`config.mk`:
```
export PLATFORM = asap7
export DESIGN_NAME = vend_multi
export DESIGN_NICKNAME = d
export VERILOG_FILES = /design/src/rtl/vend_multi.sv
export SDC_FILE = /design/constraint.sdc
export NUM_CORES = 1
export LEC_CHECK = 0
export ABC_CLOCK_PERIOD_IN_PS = 270
export BUFFER_PORTS_ARGS = -buffer_cell BUFx4_ASAP7_75t_R
export CORE_MARGIN = 1.5
export CORE_UTILIZATION = 45
export CORNER = BC
export CTS_CLUSTER_DIAMETER = 15
export CTS_CLUSTER_SIZE = 16
export DETAILED_ROUTE_END_ITERATION = 8
export PLACE_DENSITY = 0.69
export REMOVE_ABC_BUFFERS = 1
export SYNTH_ARGS = -nofsm -noshare
export SYNTH_HDL_FRONTEND = slang
export SYNTH_SLANG_ARGS = --single-unit
```
`constraint.sdc`:
```
# times in ps, capacitances in fF
create_clock -name clk -period 270 [get_ports clk]
set_input_delay 27 -clock clk [delete_from_list [all_inputs] [get_ports clk]]
set_output_delay 27 -clock clk [all_outputs]
set_load 0.5 [all_outputs]
```
`src/rtl/vend_multi.sv`:
```
// Multi-item coin vending controller: per-item prices and stock, credit ceiling,
// cancel/refund and sold-out flags. Define VEND_AUDIT_EN to add the sales_total counter.
module vend_multi #(
  parameter int unsigned NUM_ITEMS  = 4,
  parameter int unsigned SEL_W      = 2,
  parameter int unsigned COIN_W     = 3,
  parameter int unsigned CREDIT_W   = 5,
  parameter int unsigned MAX_CREDIT = 31,
  parameter logic [NUM_ITEMS*CREDIT_W-1:0] PRICES = {5'd12, 5'd9, 5'd7, 5'd5},
  parameter int unsigned STOCK_W    = 4,
  parameter int unsigned STOCK_INIT = 2
) (
  input  logic                 clk,
  input  logic                 rst,
  input  logic [COIN_W-1:0]    in,
  input  logic [SEL_W-1:0]     sel,
  input  logic                 buy,
  input  logic                 cancel,
  input  logic                 restock,
  output logic                 out,
  output logic [SEL_W-1:0]     item,
  output logic [CREDIT_W-1:0]  ch,
  output logic                 ch_valid,
  output logic [CREDIT_W-1:0]  credit,
  output logic                 deny,
  output logic                 coin_rej,
  output logic                 busy,
  output logic [NUM_ITEMS-1:0] sold_out
`ifdef VEND_AUDIT_EN
  ,
  output logic [15:0]          sales_total
`endif
);

  typedef enum logic [1:0] {S_IDLE, S_COLLECT, S_VEND, S_CHANGE} state_t;

  state_t               r_state;
  logic [CREDIT_W-1:0]  r_credit;
  logic [STOCK_W-1:0]   r_stock [NUM_ITEMS];
  logic                 r_out;
  logic [SEL_W-1:0]     r_item;
  logic [CREDIT_W-1:0]  r_ch;
  logic                 r_ch_valid;
  logic                 r_deny;
  logic                 r_coin_rej;
`ifdef VEND_AUDIT_EN
  logic [15:0]          r_sales;
`endif

  logic                 w_coin;
  logic [CREDIT_W:0]    w_sum;
  logic                 w_sel_ok;
  logic [CREDIT_W-1:0]  w_price;
  logic [STOCK_W-1:0]   w_stock_sel;
  logic                 w_buy_ok;

  // Item lookup by matching sel against each index keeps out-of-range selects harmless.
  always_comb begin
    w_coin      = (in != '0);
    w_sum       = {1'b0, r_credit} + (CREDIT_W+1)'(in);
    w_sel_ok    = 1'b0;
    w_price     = '0;
    w_stock_sel = '0;
    for (int unsigned i = 0; i < NUM_ITEMS; i++) begin
      if (sel == SEL_W'(i)) begin
        w_sel_ok    = 1'b1;
        w_price     = PRICES[i*CREDIT_W +: CREDIT_W];
        w_stock_sel = r_stock[i];
      end
    end
    w_buy_ok = w_sel_ok && (w_stock_sel != '0) && (r_credit >= w_price);
  end

  always_ff @(posedge clk) begin
    if (rst) begin
      r_state    <= S_IDLE;
      r_credit   <= '0;
      r_out      <= 1'b0;
      r_item     <= '0;
      r_ch       <= '0;
      r_ch_valid <= 1'b0;
      r_deny     <= 1'b0;
      r_coin_rej <= 1'b0;
      for (int unsigned i = 0; i < NUM_ITEMS; i++) r_stock[i] <= STOCK_W'(STOCK_INIT);
`ifdef VEND_AUDIT_EN
      r_sales    <= '0;
`endif
    end else begin
      r_out      <= 1'b0;
      r_item     <= '0;
      r_ch       <= '0;
      r_ch_valid <= 1'b0;
      r_deny     <= 1'b0;
      r_coin_rej <= 1'b0;
      case (r_state)
        S_VEND: begin
          r_state    <= S_CHANGE;
          r_ch       <= r_credit;
          r_ch_valid <= 1'b1;
          r_credit   <= '0;
          r_coin_rej <= w_coin;
        end
        S_CHANGE: begin
          r_state    <= S_IDLE;
          r_coin_rej <= w_coin;
        end
        default: begin
          if (cancel && (r_credit != '0)) begin
            r_state    <= S_CHANGE;
            r_ch       <= r_credit;
            r_ch_valid <= 1'b1;
            r_credit   <= '0;
            r_coin_rej <= w_coin;
          end else if (buy) begin
            r_coin_rej <= w_coin;
            if (w_buy_ok) begin
              r_state  <= S_VEND;
              r_out    <= 1'b1;
              r_item   <= sel;
              r_credit <= r_credit - w_price;
              for (int unsigned i = 0; i < NUM_ITEMS; i++)
                if (sel == SEL_W'(i)) r_stock[i] <= r_stock[i] - 1'b1;
`ifdef VEND_AUDIT_EN
              r_sales  <= r_sales + 16'(w_price);
`endif
            end else begin
              r_deny <= 1'b1;
            end
          end else if (w_coin) begin
            // A zero-credit cancel is ignored but still makes a coin in that cycle unacceptable.
            if (!cancel && (w_sum <= (CREDIT_W+1)'(MAX_CREDIT))) begin
              r_credit <= w_sum[CREDIT_W-1:0];
              r_state  <= S_COLLECT;
            end else begin
              r_coin_rej <= 1'b1;
            end
          end else if (restock && (r_state == S_IDLE)) begin
            for (int unsigned i = 0; i < NUM_ITEMS; i++) r_stock[i] <= STOCK_W'(STOCK_INIT);
          end
        end
      endcase
    end
  end

  always_comb begin
    for (int unsigned i = 0; i < NUM_ITEMS; i++) sold_out[i] = (r_stock[i] == '0);
  end

  assign out      = r_out;
  assign item     = r_item;
  assign ch       = r_ch;
  assign ch_valid = r_ch_valid;
  assign credit   = r_credit;
  assign deny     = r_deny;
  assign coin_rej = r_coin_rej;
  assign busy     = (r_state == S_VEND) || (r_state == S_CHANGE);
`ifdef VEND_AUDIT_EN
  assign sales_total = r_sales;
`endif

endmodule

```
==> impl_results.md, run 1 <==
- Run status: finished, final reports clean
- Sink Count: 34
- Vias in the first global route: 1,920
- Initial core utilization: 45.9%
- Sequential fraction of the synthesis area: 32.5%
- Post-Syn Instances: 230
- Largest net degree at the start of global routing: 14
- CTS tree: built
- Routability cong.: 0.497
- Most used DFF post-synth: DFFHQNx1
- Worst-path cell chain: INVx1, OR2x2, FAx1, MAJx2, AND3x1, AOI211x1, AO221x1, BUFx3, OA211x2, AOI21x1
- Most frequent cell after synthesis: INVx1
- RSZ-0062 raised after global routing: no
- Via/cell ratio: 6.22
- Yosys top cell by area: DFFHQNx1
- Worst path max stage delay: 42 ps
- Crit Path Class: reg -> reg
- R2r worst-path depth: 10
- H-Tree Depth: 2
- Synth cell types: 39
- M2 wire length: 218 um
- All-Layer GR Usage: 5.57%
- Die Wd: 11.2 um
- Slew HR: 83.3%
- Worst Path Required: 299 ps
- Fmax: 3.80 GHz
- Post-CTS Resized: 0
- Routed length per placed instance: 1.66 um
- Final HPWL DP: 434 um
- WL final: 546 um
- Share of layout cells above drive strength 1: 40.5%
- Worst Slack Setup Final: 6.77 ps
- Drt initial violations: 53
- Hold path start: rst
- Die height: 11.2 um
- CP max-delay cell: DFFHQNx1
- Pwr/cell area: 24,200 nW/um^2
- R2R Setup Slk: 7 ps
- Crit Path Max Fanout: 7
- Clk slew on worst S/H paths: 24 ps
- Data arrival, critical path: 292 ps
- First-pass GRT wire length: 894 um
- Highest routed layer: M5
- Mapped Area: 30.5 sq um
- Synth warn: 1
- Post-route insts no fill: 329
- Cell Rows: 30
- FFs w/ async S/R, synth: 0%
- Final worst-path cycle share: 97.5%
- Min Tclk post-route: 263 ps
- R2R Path Start: credit[0]
- Lkg Pwr: 22.6 nW
- Slew Viols, Final: 0
- Setup Fix Bufs, Post-CTS: 0
- Nets: 283
- Crit start category: flop
- Tightest Pin Transition: 53.5 ps
- DRT antenna net count: 0
- Flop and latch count out of synthesis: 34
- Finished Core Util: 53.8%
- Worst path bufs/invs: 2
- Top cell type's share of synthesized area: 32.5%
- Ant diodes: 0
- Dominant cells by area after synthesis: DFFHQNx1 33%, INVx1 5.0%, AND3x1 4.0%
- DR pass1 iterations: 4
- Latest clock arrival within the worst-skew pair: 39 ps
- Worst slack, placed: -1.20 ps
- Buffers on Ports: 30
- Layout Skew: 3.84 ps
- Drt drc: 0
- M3 wire length: 254 um
- WHS Endpoint: r_state[1]
- Clock Tree Buf Depth: 2
- MaxCap Viol Count: 0
- Largest delay share family, worst path: compound AO/OA/AOI/OAI gates
- Number of setup violations in the final report: 0
- Hold path cells: 2
- Synth cell count leaders: 35 x INVx1, 34 x DFFHQNx1, 14 x AND3x1, 13 x AO21x1, 12 x AND4x1
- Final hold vios: 0
- Element type at the critical path end: flop
- Vias: 2,048
- Area grow syn2layout: 17.4%
- Wire length on M4: 49 um
- Reg-to-reg endpoint: credit[1]
- HP Class: in -> reg
- CTS root buf: BUFx2
- Cts hold-fix bufs: 0
- Die Outline Area: 126 sq um
- DP Cell Count: 322
- Avg Inst Size Synth: 0.133 sq um
- Core Area: 66.5 sq um
- Final Total Pwr: 0.865 mW
- VDD IR max: 0.00692 V
- I/O Pins: 31
- GR Overflow Total: 0
- CTS buffer count: 5
-- routing by layer --
metal | vias up | GRT usage [%]
M3 | 96 | 10.2
M7 | - | 0
M2 | 1086 | 12.9
M6 | 0 | 0
M1 | 837 | -
M4 | 29 | 2.06
M5 | 0 | 2.09
-- logic make-up (layout without fill, tap and decap cells) --
family	after synthesis	in the layout	synth area share, %
DFF	34	34	32.5
buffers and inverters	50	89	10.9
and+or+nand+nor	87	87	31.5
adders and majority gates	5	5	3.11
AOI/OAI and AO/OA	46	46	17.6
xor gates and xnor gates	8	8	4.30
-- layout by cell type (no fill, tap or decap) --
| master | instances |
|---|---|
| AND4x1 | 12 |
| AND4x2 | 1 |
| AND2x2 | 9 |
| AND5x2 | 1 |
| OAI21x1 | 2 |
| AO21x1 | 13 |
| NOR3x1 | 4 |
| AND3x4 | 3 |
| NAND3x1 | 2 |
| AND2x4 | 3 |
| BUFx12 | 2 |
| BUFx2 | 5 |
| AOI21x1 | 5 |
| NAND3x2 | 1 |
| OR3x2 | 1 |
| FAx1 | 4 |
| AND5x1 | 4 |
| AND3x1 | 14 |
| OR3x1 | 3 |
| XOR2x1 | 2 |
| OA211x2 | 4 |
| INVx2 | 1 |
| OA22x2 | 1 |
| XNOR2x2 | 6 |
| NOR2x2 | 5 |
| OAI22x1 | 1 |
| BUFx4 | 30 |
| MAJx2 | 1 |
| OR2x2 | 7 |
| OA221x2 | 1 |
| AOI211x1 | 6 |
| AO221x1 | 1 |
| INVx1 | 35 |
| BUFx3 | 16 |
| AO32x1 | 1 |
| NOR2x1 | 9 |
| OA21x2 | 11 |
| NAND2x1 | 8 |
| DFFHQNx1 | 34 |
-- area by class of cell --
type | count | area [sq um]
flip-flops and latches | 34 | 9.91
fillers | 350 | 30.7
clock buffers | 7 | 0.831
well taps | 60 | 1.75
inverters | 36 | 1.59
repair buffers | 46 | 4.46
multi-input cells | 146 | 17.2
-- flip-flops by register name, indices dropped and copies added (netlist names) --
register,count
deny,1
r_stock,16
coin_rej,1
credit,5
ch_valid,1
r_state,2
out,1
item,2
ch,5
-- power by group --
group	switching [mW]	internal [mW]	total [mW]
Clock	0.0648	0.0749	0.140
Sequential	0.0260	0.242	0.268
Combinational	0.232	0.226	0.458
-- worst max path at each step --
stage          startpoint   endpoint  slack, ps  cells after the start
2_1_floorplan   credit[0]  credit[0]        -60                      9
3_3_place_gp       sel[0]      ch[1]          1                     11
3_5_place_dp       sel[0]      ch[2]         -1                     11
4_1_cts         credit[0]  credit[1]          8                     10
5_1_grt         credit[0]  credit[1]          3                     10
6_report        credit[0]  credit[1]          7                     10
-- stage by stage --
step | cell area [sq um] | setup TNS (ps) | hold WS [ps]
after floorplan | 28.8 | -746 | 23.0
after global placement | 35.0 | 0 | 34.8
after detailed placement | 35.0 | -4.67 | 35.5
after CTS | 35.8 | 0 | 8.00
after global routing | 35.8 | 0 | 7.11
final | 35.8 | 0 | 8.61
No activity file was read; power rests on OpenSTA's default activity.
==> run 2, diff against run 1 <==
- ABC_AREA: unset -> 1
- CAP_MARGIN: unset -> 5
- PLACE_DENSITY: 0.69 -> 0.68
==> run 2 against run 1 <==
  * Worst hold slack worse by 2.4 ps
  * Final area up 21%
  * Global-route usage about the same
  * Maximum frequency up 2.0%
  * Routed wire length up 16%
  * First-iteration DRC count down 36%
  * Largest cell class unchanged
==> impl_results.md, run 2 <==
- Biggest register: r_stock
- Initial core utilization: 46.2%
- Clock Tree Buf Depth: 2
- Die Wd: 12.1 um
- Worst Slack Setup Final: 12.0 ps
- Via/cell ratio: 5.73
- Drt initial violations: 34
- Die Outline Area: 146 sq um
- Avg Inst Size Synth: 0.126 sq um
- Post-Syn Instances: 294
- Latest clock arrival within the worst-skew pair: 38 ps
- CTS buffer count: 5
- Worst path max stage delay: 47 ps
- Tightest Pin Transition: 66.3 ps
- MaxCap Viol Count: 0
- CTS tree: built
- Post-DP Area: 42.5 sq um
- Max reg flops: 16
- Post-CTS Resized: 0
- DR pass1 iterations: 2
- H-Tree Depth: 2
- Worst Path Required: 298 ps
- Cts hold-fix bufs: 0
- Share of layout cells above drive strength 1: 36.2%
- Flop and latch count out of synthesis: 34
- Element type at the critical path end: flop
- Layout Skew: 3.51 ps
- Final Total Pwr: 0.970 mW
- All-Layer GR Usage: 5.53%
- Crit Path Class: reg -> reg
- R2R Setup Slk: 12 ps
- DRT antenna net count: 0
- Yosys top cell by area: DFFHQNx1
- Nets: 353
- HP Class: in -> reg
- Synth cell types: 38
- WL final: 635 um
- Routed length per placed instance: 1.56 um
- Min Tclk post-route: 258 ps
- Sink Count: 34
- Slew HR: 79.3%
- Drt drc: 0
- Most common cell after layout, fill and taps aside: INVx1
- Setup TNS: 0 ps
- Fmax: 3.88 GHz
- Die height: 12.1 um
- Final hold vios: 0
- Worst Hold Slack: 6.24 ps
- Pwr/cell area: 22,400 nW/um^2
- CP max-delay cell: DFFHQNx1
- Core Area: 80.4 sq um
- DP Cell Count: 397
- I/O Pins: 31
- CTS root buf: BUFx2
- RSZ-0062 raised after global routing: no
- Synth cell count leaders: 44 x INVx1, 34 x DFFHQNx1, 32 x NOR2x1, 26 x NAND2x1
- Slew Viols, Final: 0
- Worst-path cell chain: BUFx3, FAx1, FAx1, OR2x2, OA21x2, NAND2x1, INVx1, NOR2x1, AOI21x1, NAND2x2, NAND2x1, AOI21x1
- Mapped Area: 37.1 sq um
- Data arrival, critical path: 286 ps
- Worst path bufs/invs: 2
- Post-route insts no fill: 406
- Top cell type's share of synthesized area: 26.7%
- Finished Core Util: 54.0%
- Vias: 2,328
- FFs w/ async S/R, synth: 0%
- Crit start category: flop
- Cell Rows: 33
- Worst slack, placed: -0.203 ps
- First-pass GRT wire length: 1.07 mm
- Ant diodes: 0
- Clk slew on worst S/H paths: 25 ps
- GR Overflow Total: 0
- Buffers on Ports: 30
- Sequential fraction of the synthesis area: 26.7%
- Dominant cells by area after synthesis: DFFHQNx1 27%, NOR2x1 7.5%, AOI21x1 6.9%
- Area grow syn2layout: 16.9%
- VDD IR max: 0.00537 V
- Vias in the first global route: 2,308
- Crit Path Max Fanout: 8
- Number of setup violations in the final report: 0
- Largest net degree at the start of global routing: 11
- Routability cong.: 0.543
- Setup Fix Bufs, Post-CTS: 0
- Lkg Pwr: 28.0 nW
- Synth warn: 1
- Most frequent cells in the layout: 44 x INVx1, 34 x DFFHQNx1, 32 x NOR2x1
- Post-route cell area: 43.4 sq um
- Final worst-path cycle share: 95.6%
- Largest delay share family, worst path: simple AND/OR/NAND/NOR gates
- Run status: finished, final reports clean
- Final HPWL DP: 537 um
- Most used DFF post-synth: DFFHQNx1
- Most frequent cell after synthesis: INVx1
[run 2: cell types whose count changed after synthesis, moves of 6 or more]
cell,delta
OAI21x1,+20
AND3x1,-10
AOI21x1,+17
NAND2x2,+16
NAND2x1,+18
NOR2x1,+23
INVx1,+9
OA21x2,-6
XOR2x2,+6
AND4x1,-12
NAND3x1,+8
[run 2: where the power goes]
part           leakage [nW]  internal (mW)  switching, mW
sequential             5.42          0.250         0.0451
clock                 0.576         0.0634         0.0662
combinational          22.0          0.244          0.301
[run 2: final cells by class]
cell class                 count  area, sq um
fill                         447         37.0
multi-input combinational    196         23.3
sequential                    34         9.91
timing repair buffer          45         4.43
inverter                      57         3.05
tap                           66         1.92
clock buffer                   8        0.787
[run 2: path summary, 6_finish.rpt]
check        cells after the start            end          start
max                             12      credit[0]      credit[1]
min                              2      credit[0]            rst
max reg2reg                     12      credit[0]      credit[1]
min reg2reg                      1  r_stock[1][2]  r_stock[1][2]
[run 2: kinds of logic after synthesis]
| kind of cell | after synthesis | synth area share, % |
|---|---|---|
| and+or+nand+nor | 118 | 36.3 |
| AOI/OAI and AO/OA | 64 | 19.8 |
| buffers and inverters | 64 | 10.6 |
| DFF | 34 | 26.7 |
| xor gates and xnor gates | 10 | 4.32 |
| adders and majority gates | 4 | 2.20 |
[run 2: layer usage]
layer	track usage (%)	routed length (um)
M7	0	0
M6	0	0
M5	1.85	27
M4	1.18	23
M3	11.0	310
M2	12.8	272
==> run 3, diff against run 2 <==
- ABC_CLOCK_PERIOD_IN_PS: 270 -> 278
- CORE_UTILIZATION: 45 -> 59
- GPL_ROUTABILITY_DRIVEN: unset -> 0
- PLACE_DENSITY: 0.68 -> 0.82
- clock period: 270 -> 278 ps (I/O delays scaled with it)
==> run 3 against run 2 <==
  * Critical path depth increased by 1
  * Largest cell class unchanged
  * Sequential power decreased by 2%
  * Via count increased by 4.5%
  * Maximum frequency decreased by 1.2%
  * Final cell count decreased by 4.2%
  * Worst hold slack got worse by 0.45 ps
  * Global-route usage increased by 1.1 points
  * Sequential cell count unchanged
==> impl_results.md, run 3 (synthesized netlist as in run 2, its figures left out) <==
- Initial core utilization: 62.3%
- Setup Fix Bufs, Post-CTS: 0
- Fmax: 3.83 GHz
- CTS tree: built
- CTS buffer count: 5
- Area grow syn2layout: 14.3%
- Data arrival, critical path: 292 ps
- Latest clock arrival within the worst-skew pair: 39 ps
- MaxCap Viol Count: 0
- Worst Path Required: 309 ps
- All-Layer GR Usage: 6.64%
- Nets: 346
- Multi-input gate area: 23.3 sq um
- First-pass GRT wire length: 1.05 mm
- Cell Rows: 28
- Layout Skew: 3.52 ps
- Share of layout cells above drive strength 1: 34.8%
- H-Tree Depth: 2
- I/O Pins: 31
- WL final: 625 um
- Slew HR: 78.6%
- Most common cell after layout, fill and taps aside: INVx1
- Die Outline Area: 119 sq um
- Most frequent cells in the layout: 44 x INVx1, 34 x DFFHQNx1, 32 x NOR2x1
- Largest net degree at the start of global routing: 11
- Slew Viols, Final: 0
- Cts hold-fix bufs: 0
- Vias in the first global route: 2,307
- Finished Core Util: 71.1%
- Vias: 2,433
- Final worst-path cycle share: 94.0%
- Routed length per placed instance: 1.61 um
- DR pass1 iterations: 2
- Crit Path Class: reg -> reg
- Element type at the critical path end: flop
- Max reg flops: 16
- Ant diodes: 0
- DRT antenna net count: 0
- R2R Path Start: credit[0]
- Fillcell total: 309
- Hold path start: rst
- CTS root buf: BUFx2
- Pwr/cell area: 21,900 nW/um^2
- Lkg Pwr: 27.2 nW
- Die height: 10.9 um
- Crit Path Max Fanout: 8
- GR Overflow Total: 0
- Clk slew on worst S/H paths: 24 ps
- Worst Hold Slack: 5.79 ps
- Min Tclk post-route: 261 ps
- Via/cell ratio: 6.25
- Biggest register: r_stock
- Run status: finished, final reports clean
- Tightest Pin Transition: 68.5 ps
- FF/Latch Area: 9.91 sq um
- Sink Count: 34
- Number of setup violations in the final report: 0
- Post-CTS Resized: 0
- Final HPWL DP: 522 um
- Clock Tree Buf Depth: 2
- Core Area: 59.6 sq um
- RSZ-0062 raised after global routing: no
- Final hold vios: 0
- Drt initial violations: 78
- Die Wd: 10.9 um
- Buffers on Ports: 30
- Drt drc: 0
- Critical Path Source: credit[0]
- Post-route cell area: 42.4 sq um
- HP Class: in -> reg
- VDD IR max: 0.00492 V
- Post-DP Area: 41.6 sq um
- Crit start category: flop
## run 3: metrics by stage
| step | worst slack [ps] | TNS, ps | std cells | total power [mW] |
|---|---|---|---|---|
| finish | 16.7 | 0 | 389 | 0.927 |
| floorplan | -0.132 | -0.265 | 287 | 0.702 |
| global route | 9.31 | 0 | 389 | 0.959 |
| CTS | 19.6 | 0 | 389 | 0.930 |
| detailed placement | 2.96 | 0 | 381 | 0.809 |
| global placement | 6.41 | 0 | 381 | 0.805 |
## run 3: worst max-delay path, stage by stage (launching register included)
cell and delay (ps):
DFFHQNx1 48, INVx1 13, NAND2x1 13, FAx1 19, FAx1 25, OR2x2 22
OA21x2 19, NAND2x1 7, INVx1 7, NOR2x1 10, AOI21x1 18, NAND2x2 19
AND2x4 22, NOR2x2 7
## run 3: layout make-up
class	instances	area share (%)
Tap cell	56	3.85
Clock buffer	8	1.86
Multi-Input combinational cell	196	54.8
Inverter	57	7.19
Sequential cell	34	23.4
Timing Repair Buffer	38	8.87
## run 3: per-layer routing
layer  vias up  GRT usage, %  routed length (um)
M1         976             -                   -
M2        1300          15.3                 255
M3         130          12.7                 297
M4          27          2.08                  47
M5           0          2.15                  24
M6           0             0                   0
M7           -             0                   0
## run 3: final timing paths
path,endpoint,slack [ps],cells past startpoint
max,credit[2],17,13
min,credit[0],6,2
max reg2reg,credit[2],17,13
min reg2reg,r_stock[1][2],36,1
## run 3: power by group
| part | leakage [nW] | switching, mW | internal [mW] | total (mW) |
|---|---|---|---|---|
| sequential | 5.42 | 0.0452 | 0.243 | 0.288 |
| clock | 0.576 | 0.0640 | 0.0616 | 0.126 |
| combinational | 21.3 | 0.288 | 0.225 | 0.513 |
